==> src/rtl/pipeline_hazard_ctrl.sv <==
// Hazard and sequencing controller for a two-stage pipeline: forwarding, load-use stall,
// wrong-path squash after redirects, memory-wait freeze with timeout, and performance counters.
module pipeline_hazard_ctrl #(
    parameter int REG_INDEX_BIT_WIDTH = 4,
    parameter int FLUSH_CYCLES        = 1,
    parameter int MEM_TIMEOUT         = 64,
    parameter int CNT_BITS            = 32
) (
    input  logic                           clk,
    input  logic                           reset,
    input  logic [REG_INDEX_BIT_WIDTH-1:0] s1_sr1,
    input  logic [REG_INDEX_BIT_WIDTH-1:0] s1_sr2,
    input  logic                           s1_use1,
    input  logic                           s1_use2,
    input  logic                           s1_redirect,
    input  logic                           m_valid,
    input  logic                           m_regWrite,
    input  logic                           m_memtoReg,
    input  logic [REG_INDEX_BIT_WIDTH-1:0] m_dr,
    input  logic                           m_memAccess,
    input  logic                           mem_ready,
    output logic                           pcWrtEn,
    output logic                           pipeEn,
    output logic                           bubble,
    output logic                           fwd1,
    output logic                           fwd2,
    output logic                           mem_err,
    output logic [CNT_BITS-1:0]            cycle_cnt,
    output logic [CNT_BITS-1:0]            stall_cnt,
    output logic [CNT_BITS-1:0]            flush_cnt
);
    localparam int WAIT_BITS = $clog2(MEM_TIMEOUT + 1);

    typedef enum logic [1:0] {ST_RUN, ST_FLUSH, ST_MEM_WAIT} state_t;

    state_t                 state_reg, state_next;
    state_t                 saved_reg, saved_next;
    logic [3:0]             flush_left_reg, flush_left_next;
    logic [WAIT_BITS-1:0]   wait_reg, wait_next;
    logic                   mem_err_reg;
    logic [CNT_BITS-1:0]    cycle_reg, stall_reg, flush_reg;

    logic [REG_INDEX_BIT_WIDTH-1:0] src [2];
    logic [1:0]             src_use, hit, fwd_raw;
    logic                   loaduse, memstall;
    logic                   in_wait, timeout, hold;
    state_t                 eff_state;
    logic                   pc_en, pipe_en, bub, fwd_en, squash, err_set;

    assign src[0]  = s1_sr1;
    assign src[1]  = s1_sr2;
    assign src_use = {s1_use2, s1_use1};

    generate
        for (genvar gi = 0; gi < 2; gi++) begin : g_hit
            assign hit[gi]     = m_valid & m_regWrite & src_use[gi] & (m_dr == src[gi]);
            assign fwd_raw[gi] = hit[gi] & ~m_memtoReg;
        end
    endgenerate

    assign loaduse  = (|hit) & m_memtoReg;
    assign memstall = m_valid & m_memAccess & ~mem_ready;

    // While frozen only mem_ready or the timeout can release; the release cycle then
    // behaves exactly like the state that was interrupted.
    assign in_wait   = (state_reg == ST_MEM_WAIT);
    assign timeout   = in_wait & ~mem_ready & (wait_reg == WAIT_BITS'(MEM_TIMEOUT));
    assign hold      = in_wait ? (~mem_ready & ~timeout) : memstall;
    assign eff_state = in_wait ? saved_reg : state_reg;

    always_comb begin
        state_next      = state_reg;
        saved_next      = saved_reg;
        flush_left_next = flush_left_reg;
        wait_next       = wait_reg;
        pc_en           = 1'b1;
        pipe_en         = 1'b1;
        bub             = 1'b0;
        fwd_en          = 1'b0;
        squash          = 1'b0;
        err_set         = 1'b0;
        if (hold) begin
            pc_en   = 1'b0;
            pipe_en = 1'b0;
            if (!in_wait) begin
                state_next = ST_MEM_WAIT;
                saved_next = state_reg;
                wait_next  = WAIT_BITS'(1);
            end else begin
                wait_next  = wait_reg + 1'b1;
            end
        end else begin
            err_set    = timeout;
            state_next = eff_state;
            if (eff_state == ST_FLUSH) begin
                bub             = 1'b1;
                squash          = 1'b1;
                flush_left_next = flush_left_reg - 4'd1;
                if (flush_left_reg == 4'd1)
                    state_next = ST_RUN;
            end else if (loaduse) begin
                pc_en = 1'b0;
                bub   = 1'b1;
            end else begin
                fwd_en = 1'b1;
                if (s1_redirect && FLUSH_CYCLES > 0) begin
                    state_next      = ST_FLUSH;
                    flush_left_next = 4'(FLUSH_CYCLES);
                end
            end
        end
    end

    always_ff @(posedge clk or negedge reset) begin
        if (!reset) begin
            state_reg      <= ST_RUN;
            saved_reg      <= ST_RUN;
            flush_left_reg <= '0;
            wait_reg       <= '0;
            mem_err_reg    <= 1'b0;
            cycle_reg      <= '0;
            stall_reg      <= '0;
            flush_reg      <= '0;
        end else begin
            state_reg      <= state_next;
            saved_reg      <= saved_next;
            flush_left_reg <= flush_left_next;
            wait_reg       <= wait_next;
            mem_err_reg    <= mem_err_reg | err_set;
            cycle_reg      <= cycle_reg + 1'b1;
            if (!pc_en)
                stall_reg <= stall_reg + 1'b1;
            if (squash)
                flush_reg <= flush_reg + 1'b1;
        end
    end

    // Reset forces a bubble into the stage split while the PC keeps loading its reset vector.
    assign pcWrtEn   = pc_en | ~reset;
    assign pipeEn    = pipe_en | ~reset;
    assign bubble    = bub | ~reset;
    assign fwd1      = fwd_raw[0] & fwd_en & reset;
    assign fwd2      = fwd_raw[1] & fwd_en & reset;
    assign mem_err   = mem_err_reg;
    assign cycle_cnt = cycle_reg;
    assign stall_cnt = stall_reg;
    assign flush_cnt = flush_reg;

endmodule

==> config.mk <==
export PLATFORM = asap7
export DESIGN_NAME = pipeline_hazard_ctrl
export DESIGN_NICKNAME = d
export VERILOG_FILES = /design/src/rtl/pipeline_hazard_ctrl.sv
export SDC_FILE = /design/constraint.sdc
export NUM_CORES = 1
export LEC_CHECK = 0
export BUFFER_PORTS_ARGS = -buffer_cell BUFx2_ASAP7_75t_R
export CAP_MARGIN = 20
export CORE_AREA = 1 1 13.3 13.5
export CORNER = TC
export CTS_CLUSTER_SIZE = 12
export DETAILED_ROUTE_END_ITERATION = 10
export DIE_AREA = 0 0 14.3 14.5
export PLACE_DENSITY = 0.8
export SLEW_MARGIN = 20
export SYNTH_ARGS = -nofsm -noshare
export SYNTH_HDL_FRONTEND = slang
export SYNTH_SLANG_ARGS = --single-unit
==> constraint.sdc <==
# times in ps, capacitances in fF
create_clock -name clk -period 820 [get_ports clk]
set_input_delay 82 -clock clk [delete_from_list [all_inputs] [get_ports clk]]
set_output_delay 82 -clock clk [all_outputs]
set_load 0.5 [all_outputs]
== After elaboration in Yosys (flattened, before gate mapping) ==
Index checks and enable logic that the tools add are counted.
Operators by class
  $add $sub $neg: 5
  $mul: 0
  divide/modulo/power cells: 0
  $lt $le $gt $ge: 0
  equality and inequality tests: 8
  shift-type cells: 0
  multiplexer cells: 24
  bitwise operators: 26
  reduce and logical (&&, ||, !) cells: 3
Operators with widths (number)
  $add 32x1->32 const B: 3
  $and 1x1->1: 17
  $mux 2: 7
  $mux 1: 13
  $mux 4: 3
  $eq 4x4->1: 2
  $add 7x1->7 const B: 1
  $eq 7x7->1 const B: 1
  $mux 7: 1
  $not 1->1: 5
  $eq 4x1->1 const B: 1
  $or 1x1->1: 4
  $sub 4x1->4 const B: 1
  $reduce_and 3->1: 1
  $eq 2x1->1 const B: 1
  $eq 2x2->1 const B: 1
  $ne 2x1->1 const B: 1
  $ne 2x2->1 const B: 1
  $reduce_bool 2->1: 1
  $reduce_or 2->1: 1
Word-level totals
  register bits: 112
  latch bits: 0
  memory bits (writable): 0
  ROM bits: 0
  input bits: 22
  output and inout port bits: 102
  word-level logic and storage cells: 74
  memories: 0

== Logic depth before layout (Yosys ltp) ==
Gate-level depths: netlist of the first run.
  word-level depth: 10
  mapped depth: 8
  depth with buffers taken out: 7

== Least setup slack after synthesis of the first run ==
No wires, ideal clock.
  path type: register -> register
  start: reg stall_reg[1] (netlist: stall_cnt[1])
  end: reg stall_reg[26] (netlist: stall_cnt[26])
  setup time: 24.2 ps
  arrival: 426.0 ps
  data required time: 795.8 ps
  slack: 369.8 ps
  stages on the path, launching flop included: 9
  path buffers: 1
  clock period less this slack: 450.2 ps
  path through: DFFASRHQNx1 -> OR4x1 -> OR5x1 -> OR4x1 -> OR5x1 -> OR3x1 -> BUFx3 -> OR5x1 -> XNOR2x1
On the way
  word-level cells in the longest chain between the ends: 1
RTL lines
  start, declared: RTL line 41  | logic [CNT_BITS-1:0] cycle_reg, stall_reg, flush_reg;
  start signal, assigned: RTL line 132  | stall_reg <= stall_reg + 1'b1;
  $add 32x1->32: RTL line 132
No other way between the ends.
A chain may end at the register's enable or synchronous reset.

== Worst setup path in the final report of the first run ==
  start: reg wait_reg[4]
  end: out pcWrtEn
On the way
  word-level cells in the longest chain between the ends: 7
RTL lines
  start, declared: RTL line 39  | logic [WAIT_BITS-1:0] wait_reg, wait_next;
  start signal, assigned: RTL line 128  | wait_reg <= wait_next;
  $eq 7x7->1: RTL line 67  | assign timeout = in_wait & ~mem_ready & (wait_reg == WAIT_BITS'(MEM_TIMEOUT));
  $and 1x1->1: RTL line 67
  $not 1->1: RTL line 68  | assign hold = in_wait ? (~mem_ready & ~timeout) : memstall;
  $and 1x1->1: RTL line 68
  $mux 1: RTL line 68
  $mux 1: RTL line 82  | if (hold) begin
  $or 1x1->1: RTL line 139  | assign pcWrtEn = pc_en | ~reset;
  end, declared: RTL line 22  | output logic pcWrtEn,
No other way between the ends.

==> results.cfg, run 1 <==
[run_status]
outcome = completed

[sta]
max-slew-margin-rel = 0.3683
hold_ws_ps = 39.94
report.final.slew_viol_count = 0
rsz0062_at_grt = no
worst_clock_skew_ps = 5.673
worstMarginPinSlew_ps = 202.1
period_needed_ps = 546.2
hold_viol_final = 0
setup_violations = 0
tns_ps = 0
period_share = 0.6661
clock.fmax_mhz = 1831

[synthesis]
ys_ff_latch = 112
synth_flop_cell = DFFASRHQNx1
netlist_area_um2 = 82.64
synth_cell_types = 29
synthCells = 534
ys_seq_area_frac = 0.5138
syn_area_per_cell_um2 = 0.1548
yosysWarnings = 1
async_reset_ff_frac = 1.000

[cts]
cts_max_level = 3
cts_buffer_depth = 2
cts_tree = done
cts_root_buf = BUFx4
cts_setup_buffers = 0
clk_pin_slew_ps = 30
ctsResizeCount = 0
hold_buffers = 0
cts_made_buffers = 9
cts.sinks = 112
insertion_delay_ps = 67

[power]
total_power_mw = 0.3712
irDropWorstVdd_mv = 1.218
power.leakage_nw = 73.72
powerDensity_nw_per_um2 = 3702

[finish]
n_fill_cell = 751
num-nets-final = 791
register_area_um2 = 42.46
drive_gt1_frac = 0.3467
antennaDiodeCount = 0
synthToLayoutAreaGrowth_pct = 21.35
multiInputGateArea_um2 = 34.25

[drt]
post-route-drc-count = 0
post_drt_wl_per_cell_um = 1.721
routed_wl_mm = 1.489
via_per_inst = 6.400
ant_nets = 0
drt_iter0_drc = 162
first_pass_iters = 4
vias = 5536

[placement]
gp_congestion = 0.5802
port-buffer-count = 123
dp_hpwl_mm = 1.163

[global_routing]
grt-ovfl-total = 0
grt_use_total = 0.08826
grt_start_max_net_pins = 65
first_global_vias = 5324
grt_pass1_wl_mm = 2.435

[floorplanning]
die-width_um = 14.30
core-area_um2 = 152.2
design.portCount = 124
start_util = 0.5428
rows = 46
dieArea_um2 = 207.4
die_h_um = 14.50

[setup_path]
max_stage_delay_ps = 86
critPathKind = flop to output port
cp-end-kind = output port
cp_cell_sequence = AND4x1 -> AND5x1 -> OR2x2 -> OA21x2 -> OR2x2 -> BUFx2
cp_max_fo = 33
arrival_ps = 464
cpMaxStageDelayCell = DFFASRHQNx1
required_ps = 738
startpoint_type = flop
cp_common_cell = OR2x2

[min_path]
hp-class = input port to async pin

[flow_run]
max_cap_violations = 0
[kinds of logic after synthesis]
logic type	share of synthesized area
simple gates	0.1761
buf+inv	0.07128
flops	0.5138
xor+xnor	0.1597
compound gates	0.07869
other cells	0.0005293
[cells in the mapped netlist (2+ instances only)]
cell type | instances | area share
INVx1 | 116 | 0.061
DFFASRHQNx1 | 112 | 0.51
XNOR2x2 | 78 | 0.15
OR3x1 | 42 | 0.044
OR4x1 | 35 | 0.043
OAI21x1 | 25 | 0.035
AND2x2 | 21 | 0.022
OR2x2 | 17 | 0.018
OR5x1 | 12 | 0.017
OA21x2 | 11 | 0.014
BUFx2 | 10 | 0.0088
NOR2x1 | 9 | 0.0095
NAND2x1 | 8 | 0.0085
AO21x1 | 7 | 0.0074
AND4x1 | 5 | 0.0062
AND3x1 | 4 | 0.0042
AO32x1 | 4 | 0.0056
AOI22x1 | 3 | 0.0053
XNOR2x1 | 3 | 0.0064
AND5x1 | 2 | 0.0028
AOI21x1 | 2 | 0.0028
[placed cells by master (no fill, tap or decap), drive strengths merged]
master	synthesis	routed
AO21	7	7
AND2	21	21
OR2	17	17
AO221	1	1
AND4	5	5
AOI22	3	3
XOR2	1	1
INV	116	117
TIEHI	1	112
XNOR2	81	81
OA21	11	11
AND5	2	2
OAI21	25	25
OR3	42	42
NOR2	9	9
OA211	1	1
DFFASRHQN	112	112
AOI21	2	2
OR4	35	35
OAI22	1	1
AO32	4	4
BUF	11	138
AND3	4	4
AOI211	1	1
AO22	1	1
NAND2	8	8
OR5	12	12
[per-layer routing]
metal,vias up,wire length [µm],GRT usage
M1,2072,-,-
M2,3043,527,0.1878
M3,347,758,0.1856
M4,74,140,0.02622
M5,0,62,0.03212
M6,0,0,0
M7,-,0,0
[area by class of cell]
cell class	instances	area share
clock buffer	14	0.01774
clock inverter	1	0.0007270
inverter	116	0.05060
multi-input combinational	294	0.3415
sequential	112	0.4234
tap	92	0.02675
tie	112	0.04885
timing repair buffer	124	0.09043
[power breakdown]
| part | internal (mW) | total (mW) | switching, mW |
|---|---|---|---|
| sequential | 0.146 | 0.172 | 0.0258 |
| clock | 0.0409 | 0.0905 | 0.0495 |
| combinational | 0.0568 | 0.109 | 0.0519 |
[stage by stage]
stage	area [µm²]	util	std cells	setup slack [ps]
2_1_floorplan	87.49	-	645	369.8
3_3_place_gp	98.43	0.6465	850	345.7
3_5_place_dp	98.43	0.6465	850	337.4
4_1_cts	100.3	0.6587	865	278.9
5_1_grt	100.3	0.6587	865	263.6
6_report	100.3	0.6587	865	273.8
[worst paths after layout]
kind                                   start       endpoint  slack [ps]  cells after the start
max in group asynchronous              reset  cycle_cnt[11]         612                      2
worst max register to register  stall_cnt[1]  stall_cnt[23]         345                      7
min in group clk                 wait_reg[6]    wait_reg[6]          57                      1
worst min register to register   wait_reg[6]    wait_reg[6]          57                      1
worst min-delay path                   reset  stall_cnt[25]          40                      1
worst max-delay path             wait_reg[4]        pcWrtEn         274                      6
[critical path, delay by kind of cell (launching register included)]
kind	cells	cell delay (ps)
compound gates	1	77
buf+inv	1	18
flops	1	86
simple gates	4	200
Note: power is estimated with default switching activity, not from simulation.
==> run 2, diff against run 1 <==
- clock period: 820 -> 550 ps (I/O delays scaled with it)
==> run 2 against run 1 <==
Critical endpoint unchanged. Register-to-register slack got worse by 270 ps. Sequential share of layout area decreased by 0.17 points. Die area unchanged. Power increased by 45%. Clock power increased by 33%. Worst setup slack got worse by 210 ps. Critical path type unchanged. Non-clock buffer count increased by 3. Routed wire length increased by 0.87%. Highest routed layer unchanged. Clock skew increased by 0.31 ps. Clock-buffer cell count decreased by 1.
==> results.cfg, run 2 (synthesized netlist as in run 1, its figures left out) <==
[global_routing]
grt_start_max_net_pins = 72
first_global_vias = 5346
grt_use_total = 0.08937
grt-ovfl-total = 0
grt_pass1_wl_mm = 2.454

[setup_path]
arrival_ps = 436
cp-end-kind = output port
startpoint_type = flop
required_ps = 495
cp_max_fo = 21
critPathKind = flop to output port

[sta]
setup_slack_ps = 59.01
period_needed_ps = 491.0
report.final.slew_viol_count = 0
max-slew-margin-rel = 0.5014
hold_ws_ps = 3.653
worst_clock_skew_ps = 5.987
hold_viol_final = 0
tns_ps = 0
period_share = 0.8927
worstMarginPinSlew_ps = 159.6
clock.fmax_mhz = 2037
rsz0062_at_grt = no
setup_violations = 0

[cts]
cts.sinks = 112
cts_max_level = 3
ctsResizeCount = 0
cts_made_buffers = 9
clk_pin_slew_ps = 31
cts_setup_buffers = 0
insertion_delay_ps = 68
cts_tree = done
hold_buffers = 0
cts_root_buf = BUFx4
cts_buffer_depth = 2

[flow_run]
max_cap_violations = 0

[drt]
ant_nets = 0
drt_iter0_drc = 123
post_drt_wl_per_cell_um = 1.730
route.m3.wl_um = 755
m4WireLength_um = 138
post-route-drc-count = 0
routed_wl_mm = 1.502
via_per_inst = 6.409
wl_m2_um = 536
first_pass_iters = 3
vias = 5563

[placement]
gp_congestion = 0.5650
dp.cells = 851
pre_cts_slack_ps = 79.19
port-buffer-count = 123
place_area_um2 = 98.52
dp_hpwl_mm = 1.160

[run_status]
outcome = completed

[floorplanning]
rows = 46
die_h_um = 14.50
dieArea_um2 = 207.4
design.portCount = 124
core-area_um2 = 152.2
die-width_um = 14.30
start_util = 0.5428

[power]
total_power_mw = 0.5397
powerDensity_nw_per_um2 = 5361
irDropWorstVdd_mv = 2.130
power.leakage_nw = 74.31

[finish]
design_area_um2 = 100.7
final_cells = 868
final_cell_mix = BUFx2, INVx1, DFFASRHQNx1, TIEHIx1, XNOR2x2
antennaDiodeCount = 0
synthToLayoutAreaGrowth_pct = 21.83
fin_util = 0.6613
drive_gt1_frac = 0.3492
layout_commonest_cell = BUFx2
num-nets-final = 794

[min_path]
hp-class = input port to async pin
-- run 2: changes by cell type in the layout (fill, tap and decap cells not counted), sizes merged --
cell / change
INV: +1
BUF: +2
-- run 2: worst paths after layout --
check / start / to / slack [ps] / depth (start not counted)
min in group clk: s1_redirect / state_reg[0] / 34 / 4
min reg2reg: wait_reg[6] / wait_reg[6] / 57 / 1
max: state_reg[1] / pcWrtEn / 59 / 7
max reg2reg: stall_cnt[1] / stall_cnt[19] / 73 / 7
max in group asynchronous: reset / flush_cnt[8] / 400 / 4
min: reset / cycle_cnt[17] / 4 / 1
-- run 2: worst max-delay path, cell delays in order, from the launching register on --
cell and delay, ps:
DFFASRHQNx1 81, INVx1 20, AND3x1 26, AND5x1 62
OR2x2 58, OA21x2 60, OR2x2 37, BUFx2 18
-- run 2: per-layer routing --
metal	global-route usage	part of all wire	up-vias
M1	-	-	2077
M2	0.1916	0.36	3068
M3	0.1828	0.50	343
M4	0.02830	0.092	75
M5	0.03611	0.047	0
M6	0	0	0
M7	0	0	-
-- run 2: cell type report --
cell class	instances	area, µm²
multi-input cells	294	34.25
tie cells	112	4.899
clock buffers	13	1.341
well taps	92	2.683
inverters	116	5.074
clock inverters	2	0.1750
fillers	756	51.57
repair buffers	127	9.798
flip-flops and latches	112	42.46
-- run 2: power by group --
| group | switching (mW) | internal, mW | total (mW) |
|---|---|---|---|
| clock network | 0.0750 | 0.0446 | 0.120 |
| logic | 0.0768 | 0.0862 | 0.163 |
| registers | 0.0390 | 0.218 | 0.257 |
| total | 0.191 | 0.349 | 0.540 |
==> run 3, diff against run 2 <==
- ABC_AREA: unset -> 1
- CORE_AREA: 1 1 13.3 13.5 -> 1 1 14.7 14.9
- DIE_AREA: 0 0 14.3 14.5 -> 0 0 15.7 15.9
- PLACE_DENSITY: 0.8 -> 0.79
==> run 3 against run 2 <==
Sequential power rose by 16%. Worst setup slack improved by 43 ps. Via count rose by 21%. Die area rose by 20%. Power rose by 39%. Combinational power rose by 96%. Clock skew fell by 0.33 ps. Critical path depth rose by 1. Synthesized cell count rose by 37%. Design area rose by 19%. Cell count rose by 24%. Largest power group is now combinational logic. Hold slack got worse by 1.5 ps.
==> results.cfg, run 3 <==
[sta]
setup_violations = 0
worstMarginPinSlew_ps = 151.4
period_needed_ps = 447.6
period_share = 0.8138
max-slew-margin-rel = 0.5268
clock.fmax_mhz = 2234
hold_ws_ps = 2.188
report.final.slew_viol_count = 0
tns_ps = 0
hold_viol_final = 0
worst_clock_skew_ps = 5.662
rsz0062_at_grt = no

[finish]
final_cell_mix = INVx1, BUFx2, DFFASRHQNx1, TIEHIx1, NOR2x1
synthToLayoutAreaGrowth_pct = 17.37
num-nets-final = 994
layout_commonest_cell = INVx1
antennaDiodeCount = 0
drive_gt1_frac = 0.3060

[synthesis]
yosysWarnings = 1
synth_top_cells_by_count = INVx1, DFFASRHQNx1, NOR2x1
syn_area_per_cell_um2 = 0.1392
synth_area_leader_cell = DFFASRHQNx1
synthCells = 734
ys_ff_latch = 112
yosys-top-cells-area = DFFASRHQNx1, XOR2x2, NOR2x1
synth_flop_cell = DFFASRHQNx1
synth_cell_types = 37
yosysMostFrequentCell = INVx1
async_reset_ff_frac = 1.000
netlist_area_um2 = 102.2
ys_seq_area_frac = 0.4154
synth_top_area_share = 0.4154

[drt]
drt_iter0_drc = 132
vias = 6724
post_drt_wl_per_cell_um = 1.629
ant_nets = 0
m4WireLength_um = 193
wl_m2_um = 661
via_per_inst = 6.232
first_pass_iters = 4
route.m3.wl_um = 843
post-route-drc-count = 0
routed_wl_mm = 1.758

[setup_path]
cp_max_fo = 19
startpoint_type = flop
arrival_ps = 393
critPathKind = flop to output port
required_ps = 495
cp_common_cell = NAND2x1
cp_cell_sequence = NAND2x1 -> NOR3x1 -> AOI21x1 -> NAND2x2 -> INVx3 -> AO21x2 -> NAND2x1 -> BUFx2
cpMaxStageDelayCell = DFFASRHQNx1
reg2reg_from = wait_reg[0]
cp-end-kind = output port
cp_top_family = simple AND/OR/NAND/NOR gates
crit_start = wait_reg[0]
path_buf_inv = 2
max_stage_delay_ps = 80

[floorplanning]
core-area_um2 = 188.1
rows = 51
die-width_um = 15.70
die_h_um = 15.90
start_util = 0.5433
design.portCount = 124
dieArea_um2 = 249.6

[global_routing]
first_global_vias = 6356
grt_start_max_net_pins = 88
grt_pass1_wl_mm = 2.926
grt-ovfl-total = 0
grt_use_total = 0.08934

[cts]
clk_pin_slew_ps = 33
cts_tree = done
cts_setup_buffers = 0
cts_root_buf = BUFx4
cts_made_buffers = 9
cts.sinks = 112
insertion_delay_ps = 69
cts_max_level = 3
cts_buffer_depth = 2

[power]
power.leakage_nw = 90.03
powerDensity_nw_per_um2 = 6238
irDropWorstVdd_mv = 1.907

[run_status]
outcome = completed

[placement]
dp_hpwl_mm = 1.401
gp_congestion = 0.5690
port-buffer-count = 123

[min_path]
hp-class = input port to async pin

[flow_run]
max_cap_violations = 0
[run 3: cell types whose count changed in the layout (fill, tap and decap cells not counted), sizes merged, moves of 17 or more]
cell,previous run,this run
OR3,42,10
NAND2,8,70
AO21,7,29
XNOR2,81,5
XOR2,1,81
AND3,4,46
INV,118,145
AND2,21,38
OR4,35,3
NOR2,9,94
[run 3: logic make-up (layout without fill, tap and decap cells)]
| group | count (synthesis) | in the layout | share of synthesized area |
|---|---|---|---|
| AOI/OAI and AO/OA | 79 | 79 | 0.08160 |
| xor gates and xnor gates | 86 | 86 | 0.1352 |
| buffers and inverters | 152 | 284 | 0.07618 |
| other | 1 | 112 | 0.0004280 |
| DFF | 112 | 112 | 0.4154 |
| and+or+nand+nor | 304 | 304 | 0.2912 |
[run 3: where the power goes]
part / internal (mW) / switching, mW / total, mW
Combinational: 0.152 / 0.169 / 0.320
Sequential: 0.243 / 0.0547 / 0.298
Clock: 0.0443 / 0.0855 / 0.130
Total: 0.439 / 0.309 / 0.748
[run 3: final timing paths]
check / end / slack, ps / cells past startpoint
max in group asynchronous: stall_cnt[6] / 417 / 3
min in group clk: mem_err / 33 / 4
worst min-delay path: flush_left_reg[3] / 2 / 2
worst min register to register: stall_cnt[16] / 57 / 1
worst max-delay path: pcWrtEn / 102 / 8
worst max register to register: stall_cnt[4] / 146 / 9
[run 3: what timing repair did]
action,4_1_cts,5_1_grt
resized for setup,0,0
hold endpoints to repair,26,0
hold buffers,1,0
[run 3: cell type report]
cell class,instances,area (µm²)
well taps,102,2.974
tie cells,112,4.899
repair buffers,128,9.462
clock buffers,10,1.123
fillers,1069,68.16
clock inverters,6,0.8311
multi-input cells,469,51.92
inverters,140,6.299
flip-flops and latches,112,42.46
[run 3: worst register-to-register path, stage by stage (launching register included)]
cell and delay [ps]:
DFFASRHQNx1 80, NAND2x1 29, NOR3x1 26, AOI21x1 28
NAND2x2 33, INVx3 26, AO21x2 59, BUFx3 56
NAND2x1 16, XOR2x2 34
[run 3: through the flow]
| step | cells | setup slack [ps] | instance area (µm²) | power, mW | util |
|---|---|---|---|---|---|
| 2_1_floorplan | 845 | 232.2 | 107.1 | 0.5531 | - |
| 3_3_place_gp | 1062 | 160.9 | 117.9 | 0.6223 | 0.6269 |
| 3_5_place_dp | 1062 | 154.6 | 117.9 | 0.6265 | 0.6269 |
| 4_1_cts | 1079 | 99.33 | 120.0 | 0.7544 | 0.6377 |
| 5_1_grt | 1079 | 83.25 | 120.0 | 0.7799 | 0.6377 |
| 6_report | 1079 | 102.4 | 120.0 | 0.7484 | 0.6377 |
[run 3: per-layer routing]
layer | share of wire | vias up | track usage
M4 | 0.11 | 76 | 0.03406
M6 | 0 | 0 | 0
M3 | 0.48 | 386 | 0.1775
M7 | 0 | - | 0
M2 | 0.38 | 3636 | 0.2042
M5 | 0.034 | 0 | 0.02233
M1 | - | 2626 | -
